Note: the PDK is modified. The flow below ran on IHP SG13G2 with a modified .lib file, in which the cells' delays, pin capacitances and power were randomly rescaled. The results are therefore not those of the original IHP SG13G2. The other PDK files (.lef, .gds, wire RC) are unchanged.

<file path="config.mk">
export PLATFORM = ihp-sg13g2
export DESIGN_NAME = debounce_filter
export DESIGN_NICKNAME = d
export VERILOG_FILES = /design/src/rtl/debounce_filter.sv
export SDC_FILE = /design/constraint.sdc
export NUM_CORES = 1
export LEC_CHECK = 0
export BUFFER_PORTS_ARGS = -buffer_cell sg13g2_buf_2
export CORE_AREA = 18 18 81 84
export CTS_BUF_LIST = sg13g2_buf_4 sg13g2_buf_8 sg13g2_buf_16
export DETAILED_ROUTE_END_ITERATION = 16
export DIE_AREA = 0 0 99 102
export LIB_FILES = /design/modified/sg13g2_stdcell_typ_1p20V_25C.lib
export PLACE_DENSITY = 0.45
export SYNTH_ARGS = -nofsm -noshare
export SYNTH_HDL_FRONTEND = slang
export SYNTH_SLANG_ARGS = --single-unit
</file>
<file path="constraint.sdc">
create_clock -name Clock -period 1.4 [get_ports Clock]
set_input_delay 0.14 -clock Clock [delete_from_list [all_inputs] [get_ports Clock]]
set_output_delay 0.14 -clock Clock [all_outputs]
set_load 0.02 [all_outputs]
</file>
<file path="src/rtl/debounce_filter.sv">
// Debounce filter: 2-flop synchronizer followed by a 4-state qualification FSM.
// Latency: a clean Raw change shows on Data STABLE_CYCLES+1 edges after its first capture edge.
// No backpressure. Define DEBOUNCE_EDGE_EN to build the Rise/Fall pulse flops; otherwise they are tied to 0.
module debounce_filter #(
   parameter int STABLE_CYCLES = 16,
   parameter int CNT_W         = 8
) (
   input  logic Clock,
   input  logic Reset,
   input  logic Raw,
   output logic Data,
   output logic Rise,
   output logic Fall,
   output logic Busy
);

   typedef enum logic [1:0] {
      IDLE_LO = 2'd0,
      WAIT_HI = 2'd1,
      IDLE_HI = 2'd2,
      WAIT_LO = 2'd3
   } state_t;

   // Count value at which the next matching sample is the STABLE_CYCLES-th one.
   localparam logic [CNT_W-1:0] CNT_LAST = CNT_W'(STABLE_CYCLES - 1);

   logic             meta_q;
   logic             sync_q;
   state_t           state_q, state_d;
   logic [CNT_W-1:0] cnt_q, cnt_d;
   logic             data_q, data_d;
   logic             busy_q, busy_d;

   // Two-flop synchronizer; only sync_q is seen by the filter.
   always_ff @(posedge Clock or posedge Reset) begin
      if (Reset) begin
         meta_q <= 1'b0;
         sync_q <= 1'b0;
      end else begin
         meta_q <= Raw;
         sync_q <= meta_q;
      end
   end

   // Next-state logic: any opposite sample restarts, the STABLE_CYCLES-th matching one accepts.
   always_comb begin
      state_d = state_q;
      cnt_d   = cnt_q;
      data_d  = data_q;
      case (state_q)
         IDLE_LO: begin
            cnt_d = '0;
            if (sync_q) begin
               state_d = WAIT_HI;
               cnt_d   = CNT_W'(1);
            end
         end
         WAIT_HI: begin
            if (!sync_q) begin
               state_d = IDLE_LO;
               cnt_d   = '0;
            end else if (cnt_q == CNT_LAST) begin
               state_d = IDLE_HI;
               cnt_d   = '0;
               data_d  = 1'b1;
            end else begin
               cnt_d = cnt_q + CNT_W'(1);
            end
         end
         IDLE_HI: begin
            cnt_d = '0;
            if (!sync_q) begin
               state_d = WAIT_LO;
               cnt_d   = CNT_W'(1);
            end
         end
         WAIT_LO: begin
            if (sync_q) begin
               state_d = IDLE_HI;
               cnt_d   = '0;
            end else if (cnt_q == CNT_LAST) begin
               state_d = IDLE_LO;
               cnt_d   = '0;
               data_d  = 1'b0;
            end else begin
               cnt_d = cnt_q + CNT_W'(1);
            end
         end
         default: begin
            state_d = IDLE_LO;
            cnt_d   = '0;
         end
      endcase
      // Busy is registered from the next state so it drops on the accept edge together with the Data change.
      busy_d = (state_d == WAIT_HI) || (state_d == WAIT_LO);
   end

   // FSM, counter and output registers.
   always_ff @(posedge Clock or posedge Reset) begin
      if (Reset) begin
         state_q <= IDLE_LO;
         cnt_q   <= '0;
         data_q  <= 1'b0;
         busy_q  <= 1'b0;
      end else begin
         state_q <= state_d;
         cnt_q   <= cnt_d;
         data_q  <= data_d;
         busy_q  <= busy_d;
      end
   end

   assign Data = data_q;
   assign Busy = busy_q;

`ifdef DEBOUNCE_EDGE_EN
   logic rise_q;
   logic fall_q;

   // Edge pulses go high on the same edge that Data takes its new value.
   always_ff @(posedge Clock or posedge Reset) begin
      if (Reset) begin
         rise_q <= 1'b0;
         fall_q <= 1'b0;
      end else begin
         rise_q <= data_d & ~data_q;
         fall_q <= ~data_d & data_q;
      end
   end

   assign Rise = rise_q;
   assign Fall = fall_q;
`else
   assign Rise = 1'b0;
   assign Fall = 1'b0;
`endif

endmodule

</file>
<file path="ihp-sg13g2_excerpts/config.mk">
# From ihp-sg13g2/config.mk (excerpt)
# The design's config.mk overrides what is set with ?=.
export DONT_USE_CELLS += \
sg13g2_lgcp_1 \
sg13g2_sighold \
sg13g2_slgcp_1 \
sg13g2_dfrbp_2
export MIN_ROUTING_LAYER    ?= Metal2
export MAX_ROUTING_LAYER    ?= Metal5
</file>
<file path="ihp-sg13g2_excerpts/tech.lef">
# From ihp-sg13g2/lef/sg13g2_tech.lef (excerpt)
LAYER Metal2
  TYPE ROUTING ;
  DIRECTION VERTICAL ;
  PITCH 0.48 ;
  WIDTH 0.20 ;
END Metal2
LAYER Metal3
  TYPE ROUTING ;
  DIRECTION HORIZONTAL ;
  PITCH 0.42 ;
  WIDTH 0.20 ;
END Metal3
LAYER Metal4
  TYPE ROUTING ;
  DIRECTION VERTICAL ;
  PITCH 0.48 ;
  WIDTH 0.20 ;
END Metal4
LAYER Metal5
  TYPE ROUTING ;
  DIRECTION HORIZONTAL ;
  PITCH 0.42 ;
  WIDTH 0.20 ;
END Metal5
# From ihp-sg13g2/lef/sg13g2_stdcell.lef (excerpt)
SITE CoreSite
  CLASS CORE ;
  SIZE 0.48 BY 3.78 ;
END CoreSite
</file>
<file path="ihp-sg13g2_excerpts/setRC.tcl">
# From ihp-sg13g2/setRC.tcl (excerpt)
# Resistance in kohm and capacitance in pF, per um of wire. Final timing uses extracted values instead.
set_layer_rc -layer Metal2 -resistance 2.53519E-03 -capacitance 1.69121E-04
set_layer_rc -layer Metal3 -resistance 1.54329E-03 -capacitance 1.82832E-04
set_layer_rc -layer Metal4 -resistance 6.31424E-04 -capacitance 1.66454E-04
set_layer_rc -layer Metal5 -resistance 6.84051E-04 -capacitance 8.57431E-05
set_wire_rc -signal -resistance 2.07259E-03 -capacitance 1.73072E-04
set_wire_rc -clock -resistance 2.48603E-03 -capacitance 1.44812E-04
</file>
<file path="ihp-sg13g2_excerpts/modified/cells.lib">
/* modified .lib (not the original values) */
/* An excerpt, not the whole library; the values are the modified ones that the flow read. It holds,
   for a selection of cell families, the type with the most total area after synthesis of the first
   run. It also covers part of the worst setup path after layout of the first run. Some of that
   path's arcs have their delay table, with only the index points near the path's slews and loads.
   Where several tables fit an arc's edges, the slowest sets its delay; tables that set no delay on
   this path are left out. Further tables are examples, with their first few index points only.
   Everything else is left out. */
/* /design/modified/sg13g2_stdcell_typ_1p20V_25C.lib (modified) */
library (sg13g2_stdcell_typ_1p20V_25C) {
  delay_model : table_lookup;
  capacitive_load_unit (1,pf);
  leakage_power_unit : "1pW";
  time_unit : "1ns";
  voltage_unit : "1V";
  nom_voltage : 1.2;
  power_lut_template (POWER_7x7ds1) {
    variable_1 : input_transition_time;
    variable_2 : total_output_net_capacitance;
  }
  lu_table_template (TIMING_DELAY_7x7ds1) {
    variable_1 : input_net_transition;
    variable_2 : total_output_net_capacitance;
  }
  power_lut_template (passive_POWER_7x1ds1) {
    variable_1 : input_transition_time;
  }
  cell (sg13g2_a21oi_1) {
    area : 9.072;
    cell_leakage_power : 164.847;
    pin (Y) {
      direction : "output";
      function : "!((A1*A2)+B1)";
      internal_power () {
        related_pin : "B1";
        rise_power (POWER_7x7ds1) {
          index_1 ("0.0186, 0.0966");
          index_2 ("0.001, 0.0234");
          values ( \
            "0.00191816, 0.00230087", \
            "0.00186732, 0.00208801" \
          );
        }
      }
    }
    pin (A1) {
      direction : "input";
      capacitance : 0.00256183;
    }
    pin (A2) {
      direction : "input";
      capacitance : 0.00259207;
    }
    pin (B1) {
      direction : "input";
      capacitance : 0.00244655;
    }
  }
  cell (sg13g2_a221oi_1) {
    area : 14.5152;
    pin (Y) {
      direction : "output";
      function : "!((A1*A2)+(B1*B2)+C1)";
      timing () {
        related_pin : "B1";
        timing_sense : negative_unate;
        timing_type : combinational;
        when : "(A1 * !A2 * B2 * !C1)";
        cell_rise (TIMING_DELAY_7x7ds1) {
          index_1 ("0.0186, 0.0966");
          index_2 ("0.001, 0.0234, 0.039");
          values ( \
            "0.139336, 0.432499, 0.633329", \
            "0.178273, 0.475887, 0.677589" \
          );
        }
      }
    }
    pin (A1) {
      direction : "input";
      capacitance : 0.00252157;
    }
    pin (A2) {
      direction : "input";
      capacitance : 0.0025521;
    }
    pin (B1) {
      direction : "input";
      capacitance : 0.00248585;
    }
    pin (B2) {
      direction : "input";
      capacitance : 0.0025675;
    }
    pin (C1) {
      direction : "input";
      capacitance : 0.00242752;
    }
  }
  cell (sg13g2_and4_2) {
    area : 16.3296;
    cell_leakage_power : 452.184;
    pin (X) {
      direction : "output";
      function : "(A*B*C*D)";
      timing () {
        related_pin : "C";
        timing_sense : positive_unate;
        timing_type : combinational;
        cell_rise (TIMING_DELAY_7x7ds1) {
          index_1 ("0.0966, 0.174");
          index_2 ("0.001, 0.0468");
          values ( \
            "0.200827, 0.304241", \
            "0.225192, 0.329802" \
          );
        }
      }
    }
    pin (A) {
      direction : "input";
      capacitance : 0.0025873;
    }
    pin (B) {
      direction : "input";
      capacitance : 0.00271691;
    }
    pin (C) {
      direction : "input";
      capacitance : 0.00271453;
    }
    pin (D) {
      direction : "input";
      capacitance : 0.00272184;
    }
  }
  cell (sg13g2_buf_1) {
    area : 7.2576;
    cell_leakage_power : 178.714;
    pin (X) {
      direction : "output";
      function : "A";
      timing () {
        related_pin : "A";
        timing_sense : positive_unate;
        timing_type : combinational;
        cell_rise (TIMING_DELAY_7x7ds1) {
          index_1 ("0.0186, 0.0966");
          index_2 ("0.001, 0.0234");
          values ( \
            "0.055665, 0.129153", \
            "0.0929312, 0.167135" \
          );
        }
      }
    }
    pin (A) {
      direction : "input";
      capacitance : 0.00199178;
    }
  }
  cell (sg13g2_dfrbpq_1) {
    area : 48.9888;
    cell_leakage_power : 1026.14;
    pin (Q) {
      direction : "output";
      function : "IQ";
      timing () {
        related_pin : "CLK";
        timing_sense : non_unate;
        timing_type : rising_edge;
        cell_rise (TIMING_DELAY_7x7ds1) {
          index_1 ("0.0186, 0.0966");
          index_2 ("0.0234, 0.039, 0.0648");
          values ( \
            "0.232634, 0.278116, 0.353579", \
            "0.272687, 0.318291, 0.393378" \
          );
        }
      }
    }
    pin (CLK) {
      direction : "input";
      capacitance : 0.00213265;
      internal_power () {
        rise_power (passive_POWER_7x1ds1) {
          index_1 ("0.0186, 0.0966, 0.174");
          values ( \
            "0.00784323, 0.00756895, 0.0075877" \
          );
        }
      }
    }
    pin (D) {
      direction : "input";
      capacitance : 0.00109311;
    }
    pin (RESET_B) {
      direction : "input";
      capacitance : 0.00391673;
    }
    ff (IQ,IQN) {
      clear : "RESET_B'";
      clocked_on : "CLK";
      next_state : "D";
    }
  }
  cell (sg13g2_inv_1) {
    area : 5.4432;
    cell_leakage_power : 97.655;
    pin (Y) {
      direction : "output";
      function : "!(A)";
      timing () {
        related_pin : "A";
        timing_sense : negative_unate;
        timing_type : combinational;
        cell_rise (TIMING_DELAY_7x7ds1) {
          index_1 ("0.0186, 0.0966, 0.174");
          index_2 ("0.001, 0.0234");
          values ( \
            "0.0213873, 0.0882928", \
            "0.0414267, 0.132474", \
            "0.0514377, 0.167471" \
          );
        }
      }
      internal_power () {
        related_pin : "A";
        rise_power (POWER_7x7ds1) {
          index_1 ("0.0186, 0.0966, 0.174");
          index_2 ("0.001, 0.0234, 0.039");
          values ( \
            "0.00136653, 0.00175728, 0.0017519", \
            "0.00136613, 0.00153977, 0.00160876", \
            "0.00153126, 0.00148964, 0.00153131" \
          );
        }
      }
    }
    pin (A) {
      direction : "input";
      capacitance : 0.0031542;
    }
  }
  cell (sg13g2_mux2_1) {
    area : 18.144;
    cell_leakage_power : 519.775;
    pin (X) {
      direction : "output";
      function : "(!S*A0)+(S*A1)";
      timing () {
        related_pin : "A0";
        timing_sense : positive_unate;
        timing_type : combinational;
        cell_rise (TIMING_DELAY_7x7ds1) {
          index_1 ("0.0186, 0.0966, 0.174");
          index_2 ("0.001, 0.0234");
          values ( \
            "0.0715415, 0.135491", \
            "0.103701, 0.167952", \
            "0.125585, 0.190644" \
          );
        }
      }
    }
    pin (A0) {
      direction : "input";
      capacitance : 0.00230786;
    }
    pin (A1) {
      direction : "input";
      capacitance : 0.00239423;
    }
    pin (S) {
      direction : "input";
      capacitance : 0.00419176;
    }
  }
  cell (sg13g2_nand3_1) {
    area : 9.072;
    cell_leakage_power : 205.756;
    pin (Y) {
      direction : "output";
      function : "!(A*B*C)";
    }
    pin (A) {
      direction : "input";
      capacitance : 0.00316775;
    }
    pin (B) {
      direction : "input";
      capacitance : 0.00331044;
    }
    pin (C) {
      direction : "input";
      capacitance : 0.00327709;
    }
  }
  cell (sg13g2_nand4_1) {
    area : 10.8864;
    pin (Y) {
      direction : "output";
      function : "!(A*B*C*D)";
      timing () {
        related_pin : "B";
        timing_sense : negative_unate;
        timing_type : combinational;
        cell_fall (TIMING_DELAY_7x7ds1) {
          index_1 ("0.0186, 0.0966, 0.174");
          index_2 ("0.001, 0.0234");
          values ( \
            "0.0669498, 0.234246", \
            "0.0912782, 0.264351", \
            "0.108604, 0.292899" \
          );
        }
      }
    }
    pin (A) {
      direction : "input";
      capacitance : 0.00315813;
    }
    pin (B) {
      direction : "input";
      capacitance : 0.00331137;
    }
    pin (C) {
      direction : "input";
      capacitance : 0.00333198;
    }
    pin (D) {
      direction : "input";
      capacitance : 0.00329927;
    }
  }
  cell (sg13g2_nor2_1) {
    area : 7.2576;
    cell_leakage_power : 106.142;
    pin (Y) {
      direction : "output";
      function : "!(A+B)";
      timing () {
        related_pin : "A";
        timing_sense : negative_unate;
        timing_type : combinational;
        cell_rise (TIMING_DELAY_7x7ds1) {
          index_1 ("0.0186, 0.0966");
          index_2 ("0.001, 0.0234, 0.039");
          values ( \
            "0.0356557, 0.146979, 0.223292", \
            "0.055769, 0.173434, 0.250003" \
          );
        }
      }
    }
    pin (A) {
      direction : "input";
      capacitance : 0.00294946;
    }
    pin (B) {
      direction : "input";
      capacitance : 0.00283149;
    }
  }
  cell (sg13g2_o21ai_1) {
    area : 9.072;
    cell_leakage_power : 259.612;
    pin (Y) {
      direction : "output";
      function : "!((A1+A2)*B1)";
      timing () {
        related_pin : "A1";
        timing_sense : negative_unate;
        timing_type : combinational;
        cell_rise (TIMING_DELAY_7x7ds1) {
          index_1 ("0.0186, 0.0966, 0.174");
          index_2 ("0.001, 0.0234");
          values ( \
            "0.0661731, 0.221391", \
            "0.0943948, 0.253472", \
            "0.112745, 0.280927" \
          );
        }
      }
    }
    pin (A1) {
      direction : "input";
      capacitance : 0.00340527;
    }
    pin (A2) {
      direction : "input";
      capacitance : 0.00337401;
    }
    pin (B1) {
      direction : "input";
      capacitance : 0.00324173;
    }
  }
  cell (sg13g2_or3_1) {
    area : 12.7008;
    cell_leakage_power : 207.269;
    pin (X) {
      direction : "output";
      function : "(A+B+C)";
      timing () {
        related_pin : "A";
        timing_sense : positive_unate;
        timing_type : combinational;
        cell_rise (TIMING_DELAY_7x7ds1) {
          index_1 ("0.0186, 0.0966, 0.174");
          index_2 ("0.001, 0.0234, 0.039");
          values ( \
            "0.0522907, 0.10708, 0.142485", \
            "0.085408, 0.140516, 0.175889", \
            "0.107924, 0.163916, 0.199258" \
          );
        }
      }
    }
    pin (A) {
      direction : "input";
      capacitance : 0.00225698;
    }
    pin (B) {
      direction : "input";
      capacitance : 0.00219904;
    }
    pin (C) {
      direction : "input";
      capacitance : 0.00209068;
    }
  }
  cell (sg13g2_tielo) {
    area : 7.2576;
    cell_leakage_power : 101.234;
    pin (L_LO) {
      direction : "output";
      function : "0";
    }
  }
  cell (sg13g2_xnor2_1) {
    area : 14.5152;
    cell_leakage_power : 247.354;
    pin (Y) {
      direction : "output";
      function : "!(A^B)";
      timing () {
        related_pin : "A";
        timing_sense : non_unate;
        timing_type : combinational;
        cell_rise (TIMING_DELAY_7x7ds1) {
          index_1 ("0.0186, 0.0966, 0.174");
          index_2 ("0.001, 0.0234, 0.039");
          values ( \
            "0.0707149, 0.24234, 0.359251", \
            "0.106519, 0.284158, 0.401543", \
            "0.128761, 0.320277, 0.438676" \
          );
        }
      }
    }
    pin (A) {
      direction : "input";
      capacitance : 0.00432878;
    }
    pin (B) {
      direction : "input";
      capacitance : 0.003918;
    }
  }
}
</file>
Results with the modified .lib:
### Use of the excerpt's cells after synthesis of the first run

Instances and area:

| cell | count | area of all instances (um2) |
|---|---|---|
| dfrbpq_1 | 13 | 636.9 |
| inv_1 | 7 | 38.1 |
| a21oi_1 | 4 | 36.3 |
| mux2_1 | 2 | 36.3 |
| nand3_1 | 4 | 36.3 |
| nor2_1 | 5 | 36.3 |
| xnor2_1 | 2 | 29.0 |
| or3_1 | 2 | 25.4 |
| nand4_1 | 2 | 21.8 |
| o21ai_1 | 2 | 18.1 |
| and4_2 | 1 | 16.3 |
| a221oi_1 | 1 | 14.5 |
| buf_1 | 2 | 14.5 |
| tielo | 1 | 7.3 |
| types not in the excerpt (9) | 13 | 152.4 |
| all cells | 61 | 1,119.5 |

### Worst setup path after layout of the first run, arc by arc

Loads are pin plus wire capacitance. Wire resistance can move a delay away from a plain table lookup.

| launch | value |
|---|---|
| path type | register to register |
| clock arrival at the launching flip-flop | 0.1884 ns |

Arc by arc:

| cell | arc | transitions | wire delay to the input (ns) | input slew (ns) | fanout | output load (pF) | arc delay (ns) |
|---|---|---|---|---|---|---|---|
| dfrbpq_1 | CLK -> Q | rise -> rise | 0.0000 | 0.0445 | 6 | 0.0267 | 0.2553 |
| and4_2 | C -> X | rise -> rise | 0.0004 | 0.1198 | 4 | 0.0162 | 0.2426 |
| nand4_1 | B -> Y | rise -> fall | 0.0002 | 0.0684 | 1 | 0.0040 | 0.1056 |
| a221oi_1 | B1 -> Y | fall -> rise | 0.0000 | 0.0831 | 1 | 0.0035 | 0.2046 |

| end of the path | value |
|---|---|
| arrival time | 0.9971 ns |
| required time | 1.4294 ns |
| setup slack | 0.4324 ns |

Results with the modified .lib:
==> impl_metrics.json, run 1 <==
{
  "crit_path_max_incr_delay_ps": 260,
  "cp_num_buf_inv": 0,
  "rsz0062_at_grt": "no",
  "portBuffers": 4,
  "cts-buffers-inserted": 3,
  "ant_nets": 0,
  "rows": 17,
  "p_leak_nw": 312,
  "avgRoutedWirePerCell_microns": 22.2,
  "synth-seq-area-share_pct": 56.9,
  "critPathSlowestCell": "dfrbpq_1",
  "ir_drop_mv": 2.09,
  "first_global_vias": 421,
  "syn_area_sq_um": 1120,
  "switching_share_pct": 17.1,
  "synth_largest_area_cell": "dfrbpq_1",
  "cts-root-buf": "buf_4",
  "rr_endpoint": "Data",
  "holdCritPathClass": "in -> reg",
  "final.setup.tns_ps": 0,
  "seq_power_share_pct": 74.0,
  "postLayoutCoreUtil_pct": 29.7,
  "grt_max_degree": 9,
  "routed_wl_microns": 1510,
  "fin_skew_ps": 4.03,
  "postSynthCellCount": 61,
  "initial_utilization_pct": 27.9,
  "power_density_nw_per_um2": 414,
  "first_iter_violations": 27,
  "worstHoldPathCells": 1,
  "max_slew_margin_pct": 89.0,
  "drv_fanout": 0,
  "clock-sinks": 13,
  "antenna_found_initial": 0,
  "nWellTaps": 0,
  "r2r_slack_ps": 430,
  "critical_path.cell_chain": "and4_2 -> nand4_1 -> a221oi_1",
  "r2r_start": "cnt_q[0]",
  "tightest_slew_ps": 275,
  "die_h_microns": 102,
  "cts_max_path_buffers": 2,
  "seqCellArea_sq_um": 637,
  "area_delta_synth_final_pct": 6.32,
  "maxCapViolations": 0,
  "multi_input_area_sq_um": 408,
  "hold_end": "meta_q",
  "drcViolationCount": 0,
  "viasPerCell": 6.32,
  "synth.top_cell.area_share_pct": 56.9,
  "cts_htree_levels": 1,
  "metal2_length_microns": 789,
  "ios": 7,
  "critPathLaunchType": "flop",
  "overflow": 0,
  "hold_viol": 0,
  "max_freq_mhz": 1030,
  "die_area_sq_um": 10100,
  "synth_seq_cells": 13,
  "arrival_ps": 1000,
  "core_area_sq_um": 4010,
  "cts.repair.resized": 0,
  "r2r_cells": 3,
  "nets": 72,
  "crit_fanout": 6,
  "internal-power_mw": 0.408,
  "clk-insertion-delay-late_ps": 190,
  "finalSetupViolCount": 0,
  "fin_crit_sh_pct": 69.1,
  "p_switching_mw": 0.0844,
  "routed-via-count": 430,
  "end_kind": "flop",
  "cts_tree": "done",
  "cts_setup_buffers": 0,
  "synthTopCellsByArea": "dfrbpq_1 57%, inv_1 3.4%, a21oi_1 3.2%",
  "drtPass1Iterations": 4,
  "cts_hold_buf": 0,
  "worst_hold_startpoint": "Raw",
  "grt_pass1_wl_microns": 2630,
  "grt_usage_pct": 2.56,
  "fin_crit_ps": 968,
  "ys_warn_count": 1,
  "drive_gt1_share_pct": 14.7,
  "outcome": "complete, no violations",
  "clock_power_share_pct": 22.4,
  "wl_metal3_microns": 649,
  "die_w_microns": 99,
  "p_comb_share_pct": 3.7,
  "crit_required_ps": 1430,
  "wl_metal4_microns": 69,
  "syn_area_per_cell_sq_um": 18.4,
  "cp_top_family": "simple AND/OR/NAND/NOR gates",
  "synth.distinct_cells": 23,
  "dp_hpwl_microns": 1090,
  "gp_congestion": 0.455,
  "fillers": 273,
  "clk_pin_slew_ps": 50,
  "slew_viol_final": 0,
  "worstSetupPathType": "reg -> reg",
  "antenna_cells": 0
}
-- cell type report --
| cell class | instances | area share, % |
|---|---|---|
| tie | 2 | 1.22 |
| timing repair buffer | 5 | 3.66 |
| sequential | 13 | 53.5 |
| clock inverter | 1 | 0.457 |
| clock buffer | 3 | 3.66 |
| inverter | 7 | 3.20 |
| multi-input combinational | 37 | 34.3 |
-- cell usage in the layout (no fill, tap or decap) --
| cell type | netlist | layout |
|---|---|---|
| dfrbpq_1 | 13 | 13 |
| inv_1 | 7 | 8 |
| nor2_1 | 5 | 5 |
| nand3_1 | 4 | 4 |
| a21oi_1 | 4 | 4 |
| buf_2 | 0 | 4 |
| buf_4 | 1 | 3 |
| xnor2_1 | 2 | 2 |
| nor3_1 | 2 | 2 |
| mux2_1 | 2 | 2 |
| nand4_1 | 2 | 2 |
| o21ai_1 | 2 | 2 |
| or3_1 | 2 | 2 |
| nand2_1 | 2 | 2 |
| xor2_1 | 2 | 2 |
| nor2b_1 | 2 | 2 |
| tielo | 1 | 2 |
| and4_2 | 1 | 1 |
| nand3b_1 | 1 | 1 |
| nand2b_2 | 1 | 1 |
| nor3_2 | 1 | 1 |
| and4_1 | 1 | 1 |
| a221oi_1 | 1 | 1 |
| buf_1 | 2 | 1 |
-- cells by family (layout without fill, tap and decap cells) --
logic type	Yosys count	count (layout)	synth area share [%]
compound gates	7	7	6.16
xor+xnor	4	4	5.19
buf+inv	10	16	6.00
flops	13	13	56.9
mux	2	2	3.24
other cells	1	2	0.648
simple gates	24	24	21.9
-- power groups by stage --
| stage | clock [mW] | combinational (mW) | sequential (mW) |
|---|---|---|---|
| detailed placement | 0 | 0.0181 | 0.369 |
| finish | 0.110 | 0.0181 | 0.364 |
| global route | 0.137 | 0.0217 | 0.364 |
| global placement | 0 | 0.0192 | 0.369 |
| floorplan | 0 | 0.0128 | 0.368 |
| CTS | 0.119 | 0.0185 | 0.364 |
-- cell usage after synthesis --
cell type,number
nand3_1,4
nor3_2,1
nor2_1,5
o21ai_1,2
nand4_1,2
nand2_1,2
dfrbpq_1,13
buf_4,1
nor2b_1,2
xor2_1,2
nand2b_2,1
and4_1,1
buf_1,2
mux2_1,2
inv_1,7
nand3b_1,1
a21oi_1,4
xnor2_1,2
and4_2,1
tielo,1
nor3_1,2
a221oi_1,1
or3_1,2
-- sequential cells by signal (all words and copies together) (netlist names) --
register and count:
Busy 1, Data 1, cnt_q 8, meta_q 1, state_q 1, sync_q 1
-- stage by stage --
stage               cells  area (sq um)  worst slack, ps  hold slack [ps]  total power, mW
CTS                    68          1190              420             33.3            0.502
detailed placement     64          1140              432              193            0.387
global placement       64          1140              465              195            0.388
global route           68          1190              321             23.3            0.523
floorplan              62          1130              545              174            0.381
finish                 68          1190              432             41.6            0.492
-- metal layers --
| metal | up-vias | global-route usage, % | part of all wire [%] |
|---|---|---|---|
| Metal1 | 227 | - | - |
| Metal2 | 190 | 7.01 | 52 |
| Metal5 | - | 0 | 0 |
| Metal4 | 0 | 0 | 4.6 |
| Metal3 | 13 | 3.57 | 43 |
-- worst max-delay path by stage --
| stage | start | to | cells past startpoint | slack, ps |
|---|---|---|---|---|
| floorplan | cnt_q[0] | Data | 3 | 550 |
| global placement | state_q[1] | cnt_q[5] | 3 | 460 |
| detailed placement | cnt_q[0] | Data | 3 | 430 |
| CTS | cnt_q[0] | Data | 3 | 420 |
| global route | cnt_q[0] | Data | 3 | 320 |
| finish | cnt_q[0] | Data | 3 | 430 |
No activity file was read; power rests on OpenSTA's default activity.
==> run 2: changes to the inputs <==
--- a/config.mk
+++ b/config.mk
@@ -5,13 +5,14 @@
 export SDC_FILE = /design/constraint.sdc
 export NUM_CORES = 1
 export LEC_CHECK = 0
+export ABC_AREA = 1
 export BUFFER_PORTS_ARGS = -buffer_cell sg13g2_buf_2
 export CORE_AREA = 18 18 81 84
 export CTS_BUF_LIST = sg13g2_buf_4 sg13g2_buf_8 sg13g2_buf_16
 export DETAILED_ROUTE_END_ITERATION = 16
 export DIE_AREA = 0 0 99 102
 export LIB_FILES = /design/modified/sg13g2_stdcell_typ_1p20V_25C.lib
-export PLACE_DENSITY = 0.45
+export PLACE_DENSITY = 0.44
 export SYNTH_ARGS = -nofsm -noshare
 export SYNTH_HDL_FRONTEND = slang
 export SYNTH_SLANG_ARGS = --single-unit
==> constraint.sdc (replaced) <==
create_clock -name Clock -period 0.9 [get_ports Clock]
set_input_delay 0.09 -clock Clock [delete_from_list [all_inputs] [get_ports Clock]]
set_output_delay 0.09 -clock Clock [all_outputs]
set_load 0.02 [all_outputs]
Results with the modified .lib:
==> run 2 against run 1 <==
Final cell count grew 13%. Sequential share of layout area fell by 1.5 points. Die area stayed put. Final area increased by 3.5%. Utilization increased by 1.0 points. Power is 57% higher.
==> impl_metrics.json, run 2 <==
{
  "maxCapViolations": 0,
  "critPathLaunchType": "flop",
  "routed.top_layer": "Metal4",
  "wl_metal3_microns": 718,
  "multi_input_area_sq_um": 341,
  "synthTopCellsByArea": "dfrbpq_1 60%, nor2_1 8.2%, nor3_2 6.2%",
  "antenna_found_initial": 0,
  "ant_nets": 0,
  "die_h_microns": 102,
  "drcViolationCount": 0,
  "routed-via-count": 406,
  "fin_crit_sh_pct": 96.9,
  "mostFrequentLayoutCell": "inv_1",
  "die_area_sq_um": 10100,
  "critical_path.cell_chain": "nand2_2 -> nor3_2 -> inv_2 -> nor3_2 -> inv_2 -> nor2_2 -> nor2_2 -> nor2_2",
  "rows": 17,
  "fillers": 277,
  "cts_max_path_buffers": 2,
  "nets": 81,
  "portBuffers": 4,
  "area_delta_synth_final_pct": 16.3,
  "regMostFlops": "cnt_q",
  "dp_hpwl_microns": 1050,
  "cts_htree_levels": 1,
  "fin_skew_ps": 2.63,
  "avgRoutedWirePerCell_microns": 19.4,
  "rr_endpoint": "Data",
  "p_total_mw": 0.773,
  "clk_pin_slew_ps": 50,
  "clk-insertion-delay-late_ps": 190,
  "fin_crit_ps": 872,
  "synth.distinct_cells": 15,
  "synth-seq-area-share_pct": 60.1,
  "arrival_ps": 950,
  "final_cell_mix": "12 x inv_1, 11 x dfrbpq_1, 10 x nor2_1",
  "drtPass1Iterations": 4,
  "finalSetupViolCount": 0,
  "slew_viol_final": 0,
  "grt_usage_pct": 2.26,
  "seqCellArea_sq_um": 640,
  "p_leak_nw": 308,
  "nWellTaps": 0,
  "syn_area_per_cell_sq_um": 16.8,
  "drv_fanout": 0,
  "cts-buffers-inserted": 3,
  "wl_metal4_microns": 4,
  "outcome": "complete, no violations",
  "ir_drop_mv": 3.62,
  "max_slew_margin_pct": 93.0,
  "crit_required_ps": 970,
  "tightest_slew_ps": 175,
  "synth_ff_type": "dfrbpq_1",
  "clock-sinks": 13,
  "rsz0062_at_grt": "yes",
  "first_global_vias": 405,
  "synth.top_cell.area_share_pct": 60.1,
  "yosysMostFrequentCell": "dfrbpq_1",
  "initial_utilization_pct": 26.4,
  "critPathSlowestCell": "dfrbpq_2",
  "final.setup.tns_ps": 0,
  "ys_warn_count": 1,
  "metal2_length_microns": 773,
  "worst_hold_startpoint": "meta_q",
  "gp_congestion": 0.473,
  "first_iter_violations": 45,
  "overflow": 0,
  "worstHoldPathCells": 0,
  "cts_tree": "done",
  "holdCritPathClass": "reg -> reg",
  "synth_seq_cells": 13,
  "postSynthCellCount": 63,
  "max_freq_mhz": 1150,
  "antenna_cells": 0,
  "syn_area_sq_um": 1060,
  "r2r_slack_ps": 30,
  "routed_wl_microns": 1500,
  "hold_end": "sync_q",
  "core_area_sq_um": 4010,
  "r2r_cells": 8,
  "viasPerCell": 5.27,
  "crit_fanout": 4,
  "hold_viol": 0,
  "r2r_start": "cnt_q[0]",
  "crit_top_cell": "nor2_2",
  "power_density_nw_per_um2": 628,
  "cts-root-buf": "buf_4",
  "ios": 7,
  "end_kind": "flop",
  "drive_gt1_share_pct": 29.9,
  "worstSetupPathType": "reg -> reg",
  "grt_max_degree": 9,
  "crit_path_max_incr_delay_ps": 210,
  "synth_largest_area_cell": "dfrbpq_1",
  "largest_reg_flops": 8,
  "synthTopCellsByCount": "13 x dfrbpq_1, 12 x nor2_1, 11 x inv_1",
  "grt_pass1_wl_microns": 2370,
  "die_w_microns": 99
}
run 2: cell type report:
| class | instances | share of cell area [%] |
|---|---|---|
| Sequential cell | 13 | 52.0 |
| Multi-Input combinational cell | 34 | 27.7 |
| Timing Repair Buffer | 11 | 9.13 |
| Inverter | 13 | 6.04 |
| Clock buffer | 3 | 3.53 |
| Tie cell | 2 | 1.18 |
| Clock inverter | 1 | 0.442 |
run 2: cells by family (layout without fill, tap and decap cells):
| logic type | after synthesis | in the layout | synth area share [%] |
|---|---|---|---|
| AOI/OAI and AO/OA | 3 | 3 | 2.57 |
| xor gates and xnor gates | 1 | 1 | 1.37 |
| buffers and inverters | 15 | 28 | 8.39 |
| DFF | 13 | 13 | 60.1 |
| other | 1 | 2 | 0.685 |
| and+or+nand+nor | 30 | 30 | 26.9 |
run 2: where the power goes:
group          internal [mW]  total, mW  switching [mW]
Combinational         0.0101     0.0336          0.0235
Clock                 0.0679      0.176           0.108
Sequential             0.559      0.563         0.00466
run 2: metal layers:
metal	up-vias	GRT usage, %
Metal1	229	-
Metal2	175	4.70
Metal3	2	4.35
Metal4	0	0
Metal5	-	0
run 2: what timing repair did:
action                                  4_1_cts  5_1_grt
setup buffers                                 0        4
resized for setup                             0        5
hold buffers                                  1        0
endpoints found under the hold margin         1        0
endpoints found under the setup margin        0        4
run 2: worst max-delay path by stage:
stage / startpoint / endpoint / slack [ps] / depth (start not counted)
floorplan: cnt_q[0] / Data / 110 / 8
global placement: cnt_q[1] / Data / 40 / 7
finish: cnt_q[0] / Data / 30 / 8
detailed placement: cnt_q[1] / cnt_q[7] / 30 / 6
CTS: cnt_q[1] / cnt_q[7] / 10 / 6
global route: cnt_q[0] / cnt_q[6] / -70 / 6
run 2: per-stage QoR:
step	instance area [sq um]	std cells	hold slack, ps	setup slack [ps]	util [%]
3_3_place_gp	1120	68	190	38.8	27.9
6_report	1230	77	207	28.2	30.7
5_1_grt	1230	77	210	-69.1	30.7
3_5_place_dp	1120	68	190	32.9	27.9
4_1_cts	1180	73	208	12.1	29.5
2_1_floorplan	1070	64	124	115	-
run 2: critical path: cells and delay by family, from the launching register on:
kind	cells	cell delay, ps
flip-flops	1	210
AND/OR/NAND/NOR	6	430
buffers and inverters	2	130
